## src/rtl/up_mod_counter_if.sv

```systemverilog
// Control and status bundle for up_mod_counter.
// master drives controls; slave is the counter.
interface up_mod_counter_if #(
  parameter int WIDTH = 3,
  parameter int WRAPW = 8
);
  logic             clr;
  logic             load;
  logic [WIDTH-1:0] load_val;
  logic             en;
  logic [WIDTH-1:0] count;
  logic             tc;
  logic             wrap;
  logic [WRAPW-1:0] wrap_cnt;
  logic             load_err;

  modport master (
    output clr,
    output load,
    output load_val,
    output en,
    input  count,
    input  tc,
    input  wrap,
    input  wrap_cnt,
    input  load_err
  );

  modport slave (
    input  clr,
    input  load,
    input  load_val,
    input  en,
    output count,
    output tc,
    output wrap,
    output wrap_cnt,
    output load_err
  );
endinterface

```

## src/rtl/up_mod_counter.sv

```systemverilog
// Modulo-N up counter with clear, load, wrap pulse,
// saturating wrap counter and out-of-range load flag.
module up_mod_counter #(
  parameter int WIDTH   = 3,
  parameter int MODULUS = 8,
  parameter int WRAPW   = 8
) (
  input  logic            clk,
  input  logic            reset,
  up_mod_counter_if.slave bus
);
  localparam logic [WIDTH-1:0] LAST =
    WIDTH'(MODULUS - 1);
  localparam logic [32:0] MOD = 33'(MODULUS);

  logic [WIDTH-1:0] count_q;
  logic [WIDTH-1:0] count_d;
  logic [WRAPW-1:0] wcnt_q;
  logic [WRAPW-1:0] wcnt_d;
  logic             wrap_q;
  logic             wrap_d;
  logic             err_q;
  logic             err_d;
  logic             at_last;
  logic             over;

  assign at_last = count_q == LAST;
  // Wide compare: MODULUS == 2**WIDTH can never flag.
  assign over = 33'(bus.load_val) >= MOD;

  always_comb begin
    count_d = count_q;
    wcnt_d  = wcnt_q;
    wrap_d  = 1'b0;
    err_d   = 1'b0;
    if (bus.clr) begin
      count_d = '0;
      wcnt_d  = '0;
    end else if (bus.load) begin
      if (over) begin
        count_d = LAST;
        err_d   = 1'b1;
      end else begin
        count_d = bus.load_val;
      end
    end else if (bus.en) begin
      if (at_last) begin
        count_d = '0;
        wrap_d  = 1'b1;
        if (!(&wcnt_q)) wcnt_d = wcnt_q + 1'b1;
      end else begin
        count_d = count_q + 1'b1;
      end
    end
  end

  always_ff @(posedge clk or negedge reset) begin
    if (!reset) begin
      count_q <= '0;
      wcnt_q  <= '0;
      wrap_q  <= 1'b0;
      err_q   <= 1'b0;
    end else begin
      count_q <= count_d;
      wcnt_q  <= wcnt_d;
      wrap_q  <= wrap_d;
      err_q   <= err_d;
    end
  end

  assign bus.count    = count_q;
  assign bus.tc       = at_last & bus.en;
  assign bus.wrap     = wrap_q;
  assign bus.wrap_cnt = wcnt_q;
  assign bus.load_err = err_q;
endmodule

```

## src/flat_wrapper.sv

```systemverilog
// flat-port wrapper written by rule: the top's interface ports become plain ports
module up_mod_counter_flat 
#(
  parameter int WIDTH   = 3,
  parameter int MODULUS = 8,
  parameter int WRAPW   = 8
)
  (clk, reset, bus_clr, bus_load, bus_load_val, bus_en, bus_count, bus_tc, bus_wrap, bus_wrap_cnt, bus_load_err);
  up_mod_counter_if #(.WIDTH(WIDTH), .WRAPW(WRAPW)) bus_i ();
  input  logic clk;
  input  logic reset;
  input wire logic [$bits(bus_i.clr)-1:0] bus_clr;
  input wire logic [$bits(bus_i.load)-1:0] bus_load;
  input wire logic [$bits(bus_i.load_val)-1:0] bus_load_val;
  input wire logic [$bits(bus_i.en)-1:0] bus_en;
  output wire logic [$bits(bus_i.count)-1:0] bus_count;
  output wire logic [$bits(bus_i.tc)-1:0] bus_tc;
  output wire logic [$bits(bus_i.wrap)-1:0] bus_wrap;
  output wire logic [$bits(bus_i.wrap_cnt)-1:0] bus_wrap_cnt;
  output wire logic [$bits(bus_i.load_err)-1:0] bus_load_err;
  assign bus_i.clr = bus_clr;
  assign bus_i.load = bus_load;
  assign bus_i.load_val = bus_load_val;
  assign bus_i.en = bus_en;
  assign bus_count = bus_i.count;
  assign bus_tc = bus_i.tc;
  assign bus_wrap = bus_i.wrap;
  assign bus_wrap_cnt = bus_i.wrap_cnt;
  assign bus_load_err = bus_i.load_err;
  up_mod_counter #(.WIDTH(WIDTH), .MODULUS(MODULUS), .WRAPW(WRAPW)) u_core (.clk(clk), .reset(reset), .bus(bus_i));
endmodule
```

## config.mk

```make
export PLATFORM = asap7
export DESIGN_NAME = up_mod_counter_flat
export DESIGN_NICKNAME = d
export VERILOG_FILES = /design/src/rtl/up_mod_counter_if.sv /design/src/rtl/up_mod_counter.sv /design/src/flat_wrapper.sv
export SDC_FILE = /design/constraint.sdc
export NUM_CORES = 1
export LEC_CHECK = 0
export BUFFER_PORTS_ARGS = -buffer_cell BUFx4_ASAP7_75t_R
export CAP_MARGIN = 20
export CORE_MARGIN = 1
export CORE_UTILIZATION = 52
export CORNER = WC
export CTS_CLUSTER_DIAMETER = 30
export DETAILED_ROUTE_END_ITERATION = 12
export PLACE_DENSITY = 0.83
export SLEW_MARGIN = 20
export SYNTH_ARGS = -nofsm -noshare
export SYNTH_HDL_FRONTEND = slang
export SYNTH_SLANG_ARGS = --single-unit
```

## constraint.sdc

```tcl
# times in ps, capacitances in fF
create_clock -name clk -period 453 [get_ports clk]
set_clock_uncertainty 20 [all_clocks]
set_input_delay 67.95 -clock clk [delete_from_list [all_inputs] [get_ports clk]]
set_output_delay 67.95 -clock clk [all_outputs]
set_load 0.5 [all_outputs]
```

## After elaboration in Yosys (flattened, before gate mapping)

Index checks and enable logic that the tools add are counted.

| word-level totals | value |
|---|---|
| register bits after elaboration | 12 |
| latch bits | 0 |
| RAM bits | 0 |
| bits in read-only memories | 0 |
| input bits | 8 |
| output and inout port bits | 14 |
| word-level logic and storage cells | 27 |
| memories | 0 |

| cells by class | value |
|---|---|
| add/subtract/negate cells | 2 |
| multipliers | 0 |
| divide/modulo/power cells | 0 |
| $lt $le $gt $ge | 0 |
| equality and inequality tests | 3 |
| shift operators | 0 |
| muxes and demuxes | 13 |
| bitwise logic cells | 1 |
| reduce and logical (&&, ||, !) cells | 5 |

Operator list:

| operator | number |
|---|---|
| $mux 8 | 5 |
| $mux 3 | 4 |
| $add 8x1->8 const B | 1 |
| $reduce_and 8->1 | 1 |
| $mux 1 | 4 |
| $ne 2x2->1 const B | 2 |
| $reduce_and 4->1 | 1 |
| $reduce_bool 2->1 | 2 |
| $add 3x1->3 const B | 1 |
| $eq 3x3->1 const B | 1 |
| $reduce_bool 3->1 | 1 |
| $and 1x1->1 | 1 |

## Longest topological paths before layout

Gate-level depths: netlist of the first run.

| depth | value |
|---|---|
| depth in word-level cells | 6 |
| depth in mapped cells | 6 |
| depth with buffers taken out | 4 |

## Least setup slack after synthesis of the first run

OpenSTA, ideal clock, no wires.

| timing | value |
|---|---|
| path kind | flip-flop to flip-flop |
| from | reg u_core.count_q[0], in the netlist u_core.bus.count[0] |
| to | reg u_core.wcnt_q[5], in the netlist u_core.bus.wrap_cnt[5] |
| library setup time | 38.8 ps |
| data arrival time | 353.3 ps |
| data required time | 394.2 ps |
| slack | 40.9 ps |
| stages on the path, launching flop included | 5 |
| period minus slack after synthesis | 412.1 ps |
| cell sequence | DFFASRHQNx1 -> OR2x2 -> OR4x1 -> OR5x2 -> NAND3x1 |

| on the way | value |
|---|---|
| longest elaborated chain between the ends | 3 |

Ends and longest elaborated chain:

| item | RTL line | RTL |
|---|---|---|
| start, declared | up_mod_counter.sv:16 | `logic [WIDTH-1:0] count_q;` |
| start signal, assigned | up_mod_counter.sv:64 | `count_q <= count_d;` |
| $eq 3x3->1 | up_mod_counter.sv:27 | `assign at_last = count_q == LAST;` |
| $reduce_bool 2->1 (no line) | n/a |  |
| $reduce_and 4->1 (no line) | n/a |  |
| end signal, assigned | up_mod_counter.sv:65 | `wcnt_q <= wcnt_d;` |
| end, declared | up_mod_counter.sv:18 | `logic [WRAPW-1:0] wcnt_q;` |

No other way between the ends.
A chain may end at the register's enable or synchronous reset.

## Final worst setup path of the first run

| timing | value |
|---|---|
| from | reg u_core.count_q[0], in the netlist u_core.bus.count[0] |
| to | out bus_tc |

| on the way | value |
|---|---|
| longest elaborated chain between the ends | 2 |

Ends and longest elaborated chain:

| item | RTL line | RTL |
|---|---|---|
| $eq 3x3->1 | up_mod_counter.sv:27 |  |
| $and 1x1->1 | up_mod_counter.sv:72 | `assign bus.tc = at_last & bus.en;` |
| end, declared | flat_wrapper.sv:17 | `output wire logic [$bits(bus_i.tc)-1:0] bus_tc;` |

No other way between the ends.

==> out/metrics.yaml, run 1 <==
drt:
  drc: 0
  drt_iter0_drc: 29
  wl_m4_um: 20
  wl_m3_um: 107
  finalWirelength_um: 219
  postRouteAntennaNets: 0
  wl_m2_um: 75
  dr.pass1.iters: 3
  vias_per_cell: 5.908
  num_vias: 904
  wire_per_inst_um: 1.431
timing:
  period_minus_slack_ps: 411.0
  finalCritPeriodShare_pct: 90.73
  rsz0062_at_grt: "false"
  slew_violations: 0
  holdWs_ps: 5.970
  tns_ps: 0
  relSlewSlack_pct: 65.97
  fmax_ghz: 2.433
  finalSetupViolations: 0
  worst_pin_slew_ps: 108.9
  finalHoldViolations: 0
synth:
  synth_warnings: 1
  synth_top_cell_by_area: "DFFASRHQNx1"
  synth_top_cell_area_share_pct: 40.68
  netlist_instances: 87
  syn_area_sq_um: 11.18
  synth_ff_type: "DFFASRHQNx1"
  async_flop_share_pct: 100.0
  ys_types: 28
  synth_area_leaders: "DFFASRHQNx1 41%, AO21x1 6.3%, INVx1 5.9%"
  yosysSeqAreaShare_pct: 40.68
  ys_seq_elements: 12
  synth.avg_cell_area_sq_um: 0.1285
power:
  p_leak_nw: 181.4
  power_frac_comb_pct: 17.6
  p_seq_share_pct: 35.5
  clkPwrFrac_pct: 46.9
  power_mw: 0.04165
  power.internal_mw: 0.02910
  ir_drop_mv: 1.016
  switching_power_mw: 0.01237
  p_sw_share_pct: 29.69
  p_per_area_mw_per_mm2: 2814
place:
  io_buffers: 20
  dp_hpwl_um: 170.7
  placed_area_sq_um: 14.33
  gp_congestion: 0.4674
  post-place-cells: 148
grt:
  overflow: 0
  first_global_vias: 840
  grt_pass1_wl_um: 377
  grt_max_degree: 13
  grt_use_total_pct: 7.046
worst_hold_path:
  holdPathEnd: "u_core.bus.count[2]$_DFFE_PN0P_"
  hp-class: "in -> reg"
  min_delay_path_depth: 2
  min-delay-start: "bus_clr"
floorplan:
  pin_count: 22
  die_h_um: 6.637
  rows: 16
  initial_core_util_pct: 56.40
  die_w_um: 6.637
  design.core.area_sq_um: 19.83
  die_area_sq_um: 44.05
setup_path:
  r2r-start: "u_core.bus.count[1]$_DFFE_PN0P_"
  crit_slowest_cell: "DFFASRHQNx1"
  end_kind: "output port"
  rr_worst_depth: 5
  path_class: "reg -> out"
  rrSetupSlack_ps: 48
  crit_fanout: 4
  path_cells: "BUFx2 > NOR2x1 > AND3x1 > BUFx4"
  cp-start-kind: "register"
  crit_arrival_ps: 323
  crit_required_ps: 365
  slowest_delay_ps: 97
  worstReg2RegEnd: "u_core.bus.wrap_cnt[6]$_DFFE_PN0P_"
cts:
  cts_resized: 0
  cts_made_buffers: 3
  numClockSinks: 12
  root_buffer: "BUFx2"
  clkLatencyLatePin_ps: 62
  path_clk_slew_ps: 37
  cts_post_setup_buffers_inserted: 0
  cts_htree_levels: 1
  cts_tree: "done"
  clk_path_buf_depth: 2
finish:
  fin_area_sq_um: 14.80
  layoutNonFillerInstCount: 153
  diodes: 0
  nets: 130
  synthToLayoutAreaGrowth_pct: 32.33
  drive_gt1_share_pct: 38.02
run:
  cap_violations: 0
run_status:
  status: "finished, final reports clean"
-- power by group through the flow --
| stage | Sequential (mW) | Clock, mW | Combinational, mW |
|---|---|---|---|
| final | 0.0148 | 0.0195 | 0.00732 |
| after floorplan | 0.0153 | 0 | 0.00376 |
| after CTS | 0.0148 | 0.0196 | 0.00726 |
| after global routing | 0.0148 | 0.0205 | 0.00778 |
| after global placement | 0.0152 | 0 | 0.00703 |
| after detailed placement | 0.0152 | 0 | 0.00709 |
-- cell families after synthesis --
kind of cell              count (synthesis)  share of synthesized area (%)
AOI/OAI and AO/OA                        17                          15.38
xor gates and xnor gates                  2                          2.868
buffers and inverters                    21                          11.21
DFF                                      12                          40.68
other                                     2                         0.7823
and+or+nand+nor                          33                          29.07
-- flip-flops by register name (all words and copies together), names as in the netlist --
signal / cells
u_core.bus.wrap_cnt: 8
u_core.bus.count: 3
u_core.bus.wrap: 1
-- cell usage after synthesis (2+ instances only) --
master,n
AO21x1,8
OR3x1,7
OR4x1,3
OR2x2,3
OA211x2,4
AND3x1,2
AND2x2,4
BUFx2,3
INVx1,15
NOR2x1,5
DFFASRHQNx1,12
XNOR2x2,2
AND5x1,2
BUFx6f,2
OA21x2,2
-- placed cells by master, fill, tap and decap left out, drive strengths merged --
cell type / Yosys / layout
NAND3: 1 / 1
OR3: 7 / 7
OR2: 3 / 3
NAND2: 1 / 1
NOR3: 1 / 1
AOI21: 1 / 1
OA211: 4 / 4
AND4: 2 / 2
OA21: 2 / 2
BUF: 6 / 29
AO32: 1 / 1
OR5: 2 / 2
NOR2: 5 / 5
AND5: 2 / 2
AND2: 4 / 4
TIELO: 1 / 1
TIEHI: 1 / 12
AND3: 2 / 2
INV: 15 / 15
XNOR2: 2 / 2
AO21: 8 / 8
OAI21: 1 / 1
DFFASRHQN: 12 / 12
OR4: 3 / 3
-- how the worst max path moves through the flow --
stage | startpoint | to | depth (start not counted)
2_1_floorplan | u_core.bus.count[0]$_DFFE_PN0P_ | u_core.bus.wrap_cnt[5]$_DFFE_PN0P_ | 4
3_3_place_gp | u_core.bus.wrap_cnt[3]$_DFFE_PN0P_ | u_core.bus.wrap_cnt[2]$_DFFE_PN0P_ | 4
3_5_place_dp | u_core.bus.wrap_cnt[3]$_DFFE_PN0P_ | u_core.bus.wrap_cnt[2]$_DFFE_PN0P_ | 4
4_1_cts | u_core.bus.count[0]$_DFFE_PN0P_ | bus_tc | 4
5_1_grt | u_core.bus.count[0]$_DFFE_PN0P_ | bus_tc | 4
6_report | u_core.bus.count[0]$_DFFE_PN0P_ | bus_tc | 4
-- per-stage QoR --
step / setup WS, ps / utilization [%]
after detailed placement: 53.27 / 72.28
after CTS: 42.93 / 74.63
final: 41.99 / 74.63
after floorplan: 40.93 / -
after global routing: 31.79 / 74.63
after global placement: 59.87 / 72.28
-- final cells by class --
| class | count | area (sq um) |
|---|---|---|
| Multi-Input combinational cell | 52 | 5.293 |
| Fill cell | 107 | 5.030 |
| Sequential cell | 12 | 4.549 |
| Timing Repair Buffer | 25 | 2.406 |
| Tap cell | 32 | 0.9331 |
| Inverter | 15 | 0.6561 |
| Tie cell | 13 | 0.5686 |
| Clock buffer | 4 | 0.3937 |
-- per-layer routing --
metal / global-route usage [%] / vias up / share of wire, %
M7: 0 / - / 0
M6: 0 / 0 / 0
M5: 4.618 / 0 / 6.8
M4: 3.137 / 16 / 9.1
M3: 12.65 / 50 / 49
M2: 14.69 / 490 / 34
M1: - / 348 / -
-- critical path: cells and delay by family, from the launching register on --
kind | cells | cell delay [ps]
DFF | 1 | 97
buffers and inverters | 2 | 84
and+or+nand+nor | 2 | 79
-- what timing repair did --
item	4_1_cts	5_1_grt
setup endpoints to repair	0	0
hold buffers	1	0
hold endpoints to repair	12	0
(Power assumes the default switching activity.)
==> run 2, diff against run 1 <==
- HOLD_SLACK_MARGIN: unset -> 6.0
==> out/metrics.yaml, run 2 (synthesized netlist as in run 1, its figures left out) <==
place:
  dp_hpwl_um: 170.7
  io_buffers: 20
  post-place-cells: 148
  gp_congestion: 0.4674
power:
  power_frac_comb_pct: 18.0
  switching_power_mw: 0.01253
  p_leak_nw: 183.3
  p_seq_share_pct: 35.2
  p_sw_share_pct: 29.84
  clkPwrFrac_pct: 46.7
  ir_drop_mv: 1.021
  p_per_area_mw_per_mm2: 2809
  power.internal_mw: 0.02927
drt:
  vias_per_cell: 5.845
  drc: 0
  drt_iter0_drc: 23
  postRouteAntennaNets: 0
  finalWirelength_um: 223
  num_vias: 906
  dr.pass1.iters: 2
  wire_per_inst_um: 1.439
floorplan:
  pin_count: 22
  design.core.area_sq_um: 19.83
  initial_core_util_pct: 56.40
  die_w_um: 6.637
  die_area_sq_um: 44.05
  die_h_um: 6.637
  rows: 16
grt:
  grt_use_total_pct: 7.081
  overflow: 0
  first_global_vias: 842
  grt_max_degree: 13
  grt_pass1_wl_um: 380
setup_path:
  slowest_delay_ps: 98
  path_cells: "BUFx2 > NOR2x1 > AND3x1 > BUFx4"
  crit_arrival_ps: 325
  worstReg2RegEnd: "u_core.bus.wrap_cnt[2]$_DFFE_PN0P_"
  r2r-start: "u_core.bus.wrap_cnt[3]$_DFFE_PN0P_"
  rr_worst_depth: 4
  crit_slowest_cell: "DFFASRHQNx1"
  path_class: "reg -> out"
  setup.worst_path.start: "u_core.bus.count[0]$_DFFE_PN0P_"
  crit_fanout: 4
  crit_required_ps: 365
  endpoint: "bus_tc"
  end_kind: "output port"
  cp-start-kind: "register"
  rrSetupSlack_ps: 48
timing:
  finalSetupViolations: 0
  period_minus_slack_ps: 412.9
  worst_pin_slew_ps: 109.6
  holdWs_ps: 25.04
  finalCritPeriodShare_pct: 91.15
  rsz0062_at_grt: "false"
  fmax_ghz: 2.422
  slew_violations: 0
  finalHoldViolations: 0
  relSlewSlack_pct: 65.76
  tns_ps: 0
cts:
  clk_path_buf_depth: 2
  path_clk_slew_ps: 37
  cts_htree_levels: 1
  cts_made_buffers: 3
  clkLatencyLatePin_ps: 62
  cts_tree: "done"
  root_buffer: "BUFx2"
  numClockSinks: 12
finish:
  final_cell_mix: "20 x BUFx4, 15 x INVx1, 12 x DFFASRHQNx1, 12 x TIEHIx1, 10 x BUFx2"
  nets: 132
  layoutNonFillerInstCount: 155
  drive_gt1_share_pct: 39.02
  largest_reg_flops: 8
  diodes: 0
  final_common_cell: "BUFx4"
  synthToLayoutAreaGrowth_pct: 33.64
worst_hold_path:
  hp-class: "in -> reg"
  min_delay_path_depth: 3
  min-delay-start: "bus_load_val[2]"
run:
  cap_violations: 0
run_status:
  status: "finished, final reports clean"
[run 2: cell count changes in the layout (fill, tap and decap cells not counted), sizes merged]
cell	previous run	this run
BUF	29	31
[run 2: area by class of cell]
type	count	area, sq um
tie	13	0.5686
timing repair buffer	27	2.552
tap	32	0.9331
multi-input combinational	52	5.293
inverter	15	0.6561
sequential	12	4.549
clock buffer	4	0.3937
fill	107	4.884
[run 2: timing repair]
action	CTS	global route
hold buffers	2	1
gates resized for setup	0	0
endpoints found under the hold margin	13	5
setup buffers	0	0
[run 2: worst min path at each step]
stage,end,slack (ps)
2_1_floorplan,u_core.bus.count[0]$_DFFE_PN0P_,20
3_3_place_gp,u_core.bus.count[0]$_DFFE_PN0P_,57
3_5_place_dp,u_core.bus.count[0]$_DFFE_PN0P_,57
4_1_cts,u_core.bus.count[0]$_DFFE_PN0P_,8
5_1_grt,u_core.bus.count[2]$_DFFE_PN0P_,26
6_report,u_core.bus.count[2]$_DFFE_PN0P_,25
[run 2: power groups by stage]
stage	clock network [mW]	registers, mW	logic (mW)
finish	0.0196	0.0148	0.00756
global route	0.0205	0.0148	0.00801
CTS	0.0196	0.0148	0.00737
detailed placement	0	0.0152	0.00709
global placement	0	0.0152	0.00703
floorplan	0	0.0153	0.00376
[run 2: critical path: cells and delay by family, from the launching register on]
kind | cells | cell delay, ps
flops | 1 | 98
buf+inv | 2 | 85
simple gates | 2 | 79
[run 2: layer usage]
metal | track usage [%] | vias up | wire length [um]
M2 | 14.78 | 481 | 75
M3 | 12.80 | 57 | 109
M7 | 0 | - | 0
M1 | - | 352 | -
M6 | 0 | 0 | 0
M5 | 4.418 | 0 | 15
M4 | 3.235 | 16 | 22
[run 2: metrics by stage]
step | util, % | cell area [sq um] | power, mW | worst slack (ps)
global route | 75.37 | 14.94 | 0.04327 | 31.79
finish | 75.37 | 14.94 | 0.04198 | 40.09
detailed placement | 72.28 | 14.33 | 0.02230 | 53.27
CTS | 75.00 | 14.87 | 0.04179 | 42.93
floorplan | - | 11.66 | 0.01906 | 40.93
global placement | 72.28 | 14.33 | 0.02222 | 59.87
==> run 3, diff against run 2 <==
- CELL_PAD_IN_SITES_DETAIL_PLACEMENT: unset -> 0
- CELL_PAD_IN_SITES_GLOBAL_PLACEMENT: unset -> 1
- CORE_UTILIZATION: 52 -> 40
==> out/metrics.yaml, run 3 (synthesized netlist as in run 1, its figures left out) <==
timing:
  slew_violations: 0
  fin_ws_ps: 48.24
  worst_pin_slew_ps: 113.3
  finalCritPeriodShare_pct: 89.35
  rsz0062_at_grt: "false"
  finalHoldViolations: 0
  finalSetupViolations: 0
  period_minus_slack_ps: 404.8
  relSlewSlack_pct: 64.59
  fmax_ghz: 2.471
  tns_ps: 0
setup_path:
  crit_arrival_ps: 442
  path_cells: "OR4x1 > OR3x1 > AO21x1 > OA211x2"
  crit_slowest_cell: "DFFASRHQNx1"
  critPathTopFamily: "simple AND/OR/NAND/NOR gates"
  crit_fanout: 9
  end_kind: "register"
  cp-start-kind: "register"
  crit_required_ps: 490
  path_buf_inv: 0
  slowest_delay_ps: 111
  path_class: "reg -> reg"
cts:
  cts_htree_levels: 1
  clkLatencyLatePin_ps: 62
  cts_resized: 0
  cts_tree: "done"
  root_buffer: "BUFx2"
  numClockSinks: 12
  cts_made_buffers: 3
  clk_path_buf_depth: 2
  path_clk_slew_ps: 35
place:
  post-place-cells: 154
  place_ws_ps: 48.03
  io_buffers: 20
  gp_congestion: 0.4750
  dp_hpwl_um: 173.8
run:
  cap_violations: 0
power:
  p_leak_nw: 183.3
  p_per_area_mw_per_mm2: 2767
  power_mw: 0.04183
  ir_drop_mv: 1.064
finish:
  nets: 132
  final_common_cell: "BUFx4"
  largest_reg_flops: 8
  final_cell_mix: "20 x BUFx4, 15 x INVx1, 12 x DFFASRHQNx1, 12 x TIEHIx1, 10 x BUFx2"
  synthToLayoutAreaGrowth_pct: 35.20
  fin_util_pct: 56.27
  drive_gt1_share_pct: 39.02
  layoutNonFillerInstCount: 161
  diodes: 0
worst_hold_path:
  hp-class: "in -> reg"
drt:
  drc: 0
  dr.pass1.iters: 4
  postRouteAntennaNets: 0
  wl_m2_um: 74
  wire_per_inst_um: 1.335
  vias_per_cell: 5.534
  finalWirelength_um: 215
  drt_iter0_drc: 16
  wl_m3_um: 104
  num_vias: 891
  wl_m4_um: 21
run_status:
  status: "finished, final reports clean"
grt:
  first_global_vias: 845
  grt_pass1_wl_um: 360
  overflow: 0
  grt_use_total_pct: 5.428
  grt_max_degree: 13
floorplan:
  die_w_um: 7.287
  die_area_sq_um: 53.10
  initial_core_util_pct: 41.62
  design.core.area_sq_um: 26.87
  rows: 19
  pin_count: 22
  die_h_um: 7.287
==> run 3: cell counts in the layout (fill, tap and decap cells not counted) <==
No cell type changed its count.
==> run 3: cell type report <==
| class | instances | area (sq um) |
|---|---|---|
| fill | 163 | 11.75 |
| multi-input combinational | 52 | 5.293 |
| sequential | 12 | 4.549 |
| timing repair buffer | 27 | 2.552 |
| tap | 38 | 1.108 |
| inverter | 15 | 0.6561 |
| tie | 13 | 0.5686 |
| clock buffer | 4 | 0.3937 |
==> run 3: final timing paths <==
| kind | slack (ps) | end | cells after the start | startpoint |
|---|---|---|---|---|
| setup / recovery | 48 | u_core.bus.wrap_cnt[2]$_DFFE_PN0P_ | 4 | u_core.bus.wrap_cnt[3]$_DFFE_PN0P_ |
| hold / removal | 25 | u_core.bus.count[2]$_DFFE_PN0P_ | 3 | bus_load_val[2] |
| setup reg to reg | 48 | u_core.bus.wrap_cnt[2]$_DFFE_PN0P_ | 4 | u_core.bus.wrap_cnt[3]$_DFFE_PN0P_ |
| hold reg to reg | 89 | u_core.bus.wrap_cnt[3]$_DFFE_PN0P_ | 2 | u_core.bus.wrap_cnt[3]$_DFFE_PN0P_ |
| max in group asynchronous | 360 | u_core.bus.count[2]$_DFFE_PN0P_ | 3 | reset |
| min in group asynchronous | 30 | u_core.bus.wrap_cnt[0]$_DFFE_PN0P_ | 3 | reset |
==> run 3: metal layers <==
metal / GRT usage (%) / part of all wire, % / vias to the layer above
M7: 0 / 0 / -
M4: 2.193 / 9.8 / 17
M2: 11.22 / 34 / 472
M5: 2.907 / 6.5 / 0
M3: 10.48 / 48 / 50
M6: 0 / 0 / 0
M1: - / - / 352
==> run 3: through the flow <==
| stage | hold WS, ps | cell area [sq um] |
|---|---|---|
| final | 25.07 | 15.12 |
| after global placement | 56.54 | 14.51 |
| after detailed placement | 57.16 | 14.51 |
| after CTS | 6.131 | 14.97 |
| after global routing | 22.88 | 15.12 |
| after floorplan | 19.70 | 11.66 |
==> run 3: worst reg2reg max path: cells and delay by family (launching register included) <==
| family | cells | stage delay, ps |
|---|---|---|
| compound gates | 2 | 90 |
| simple gates | 2 | 181 |
| flops | 1 | 111 |
==> run 3: power breakdown <==
part	switching, mW	internal, mW
Clock	0.00847	0.0111
Sequential	0.000312	0.0144
Combinational	0.00359	0.00376
Total	0.0124	0.0293
==> run 3: timing repair <==
action / 4_1_cts / 5_1_grt
hold endpoints to repair: 12 / 6
setup buffers: 0 / 0
hold buffers: 1 / 2
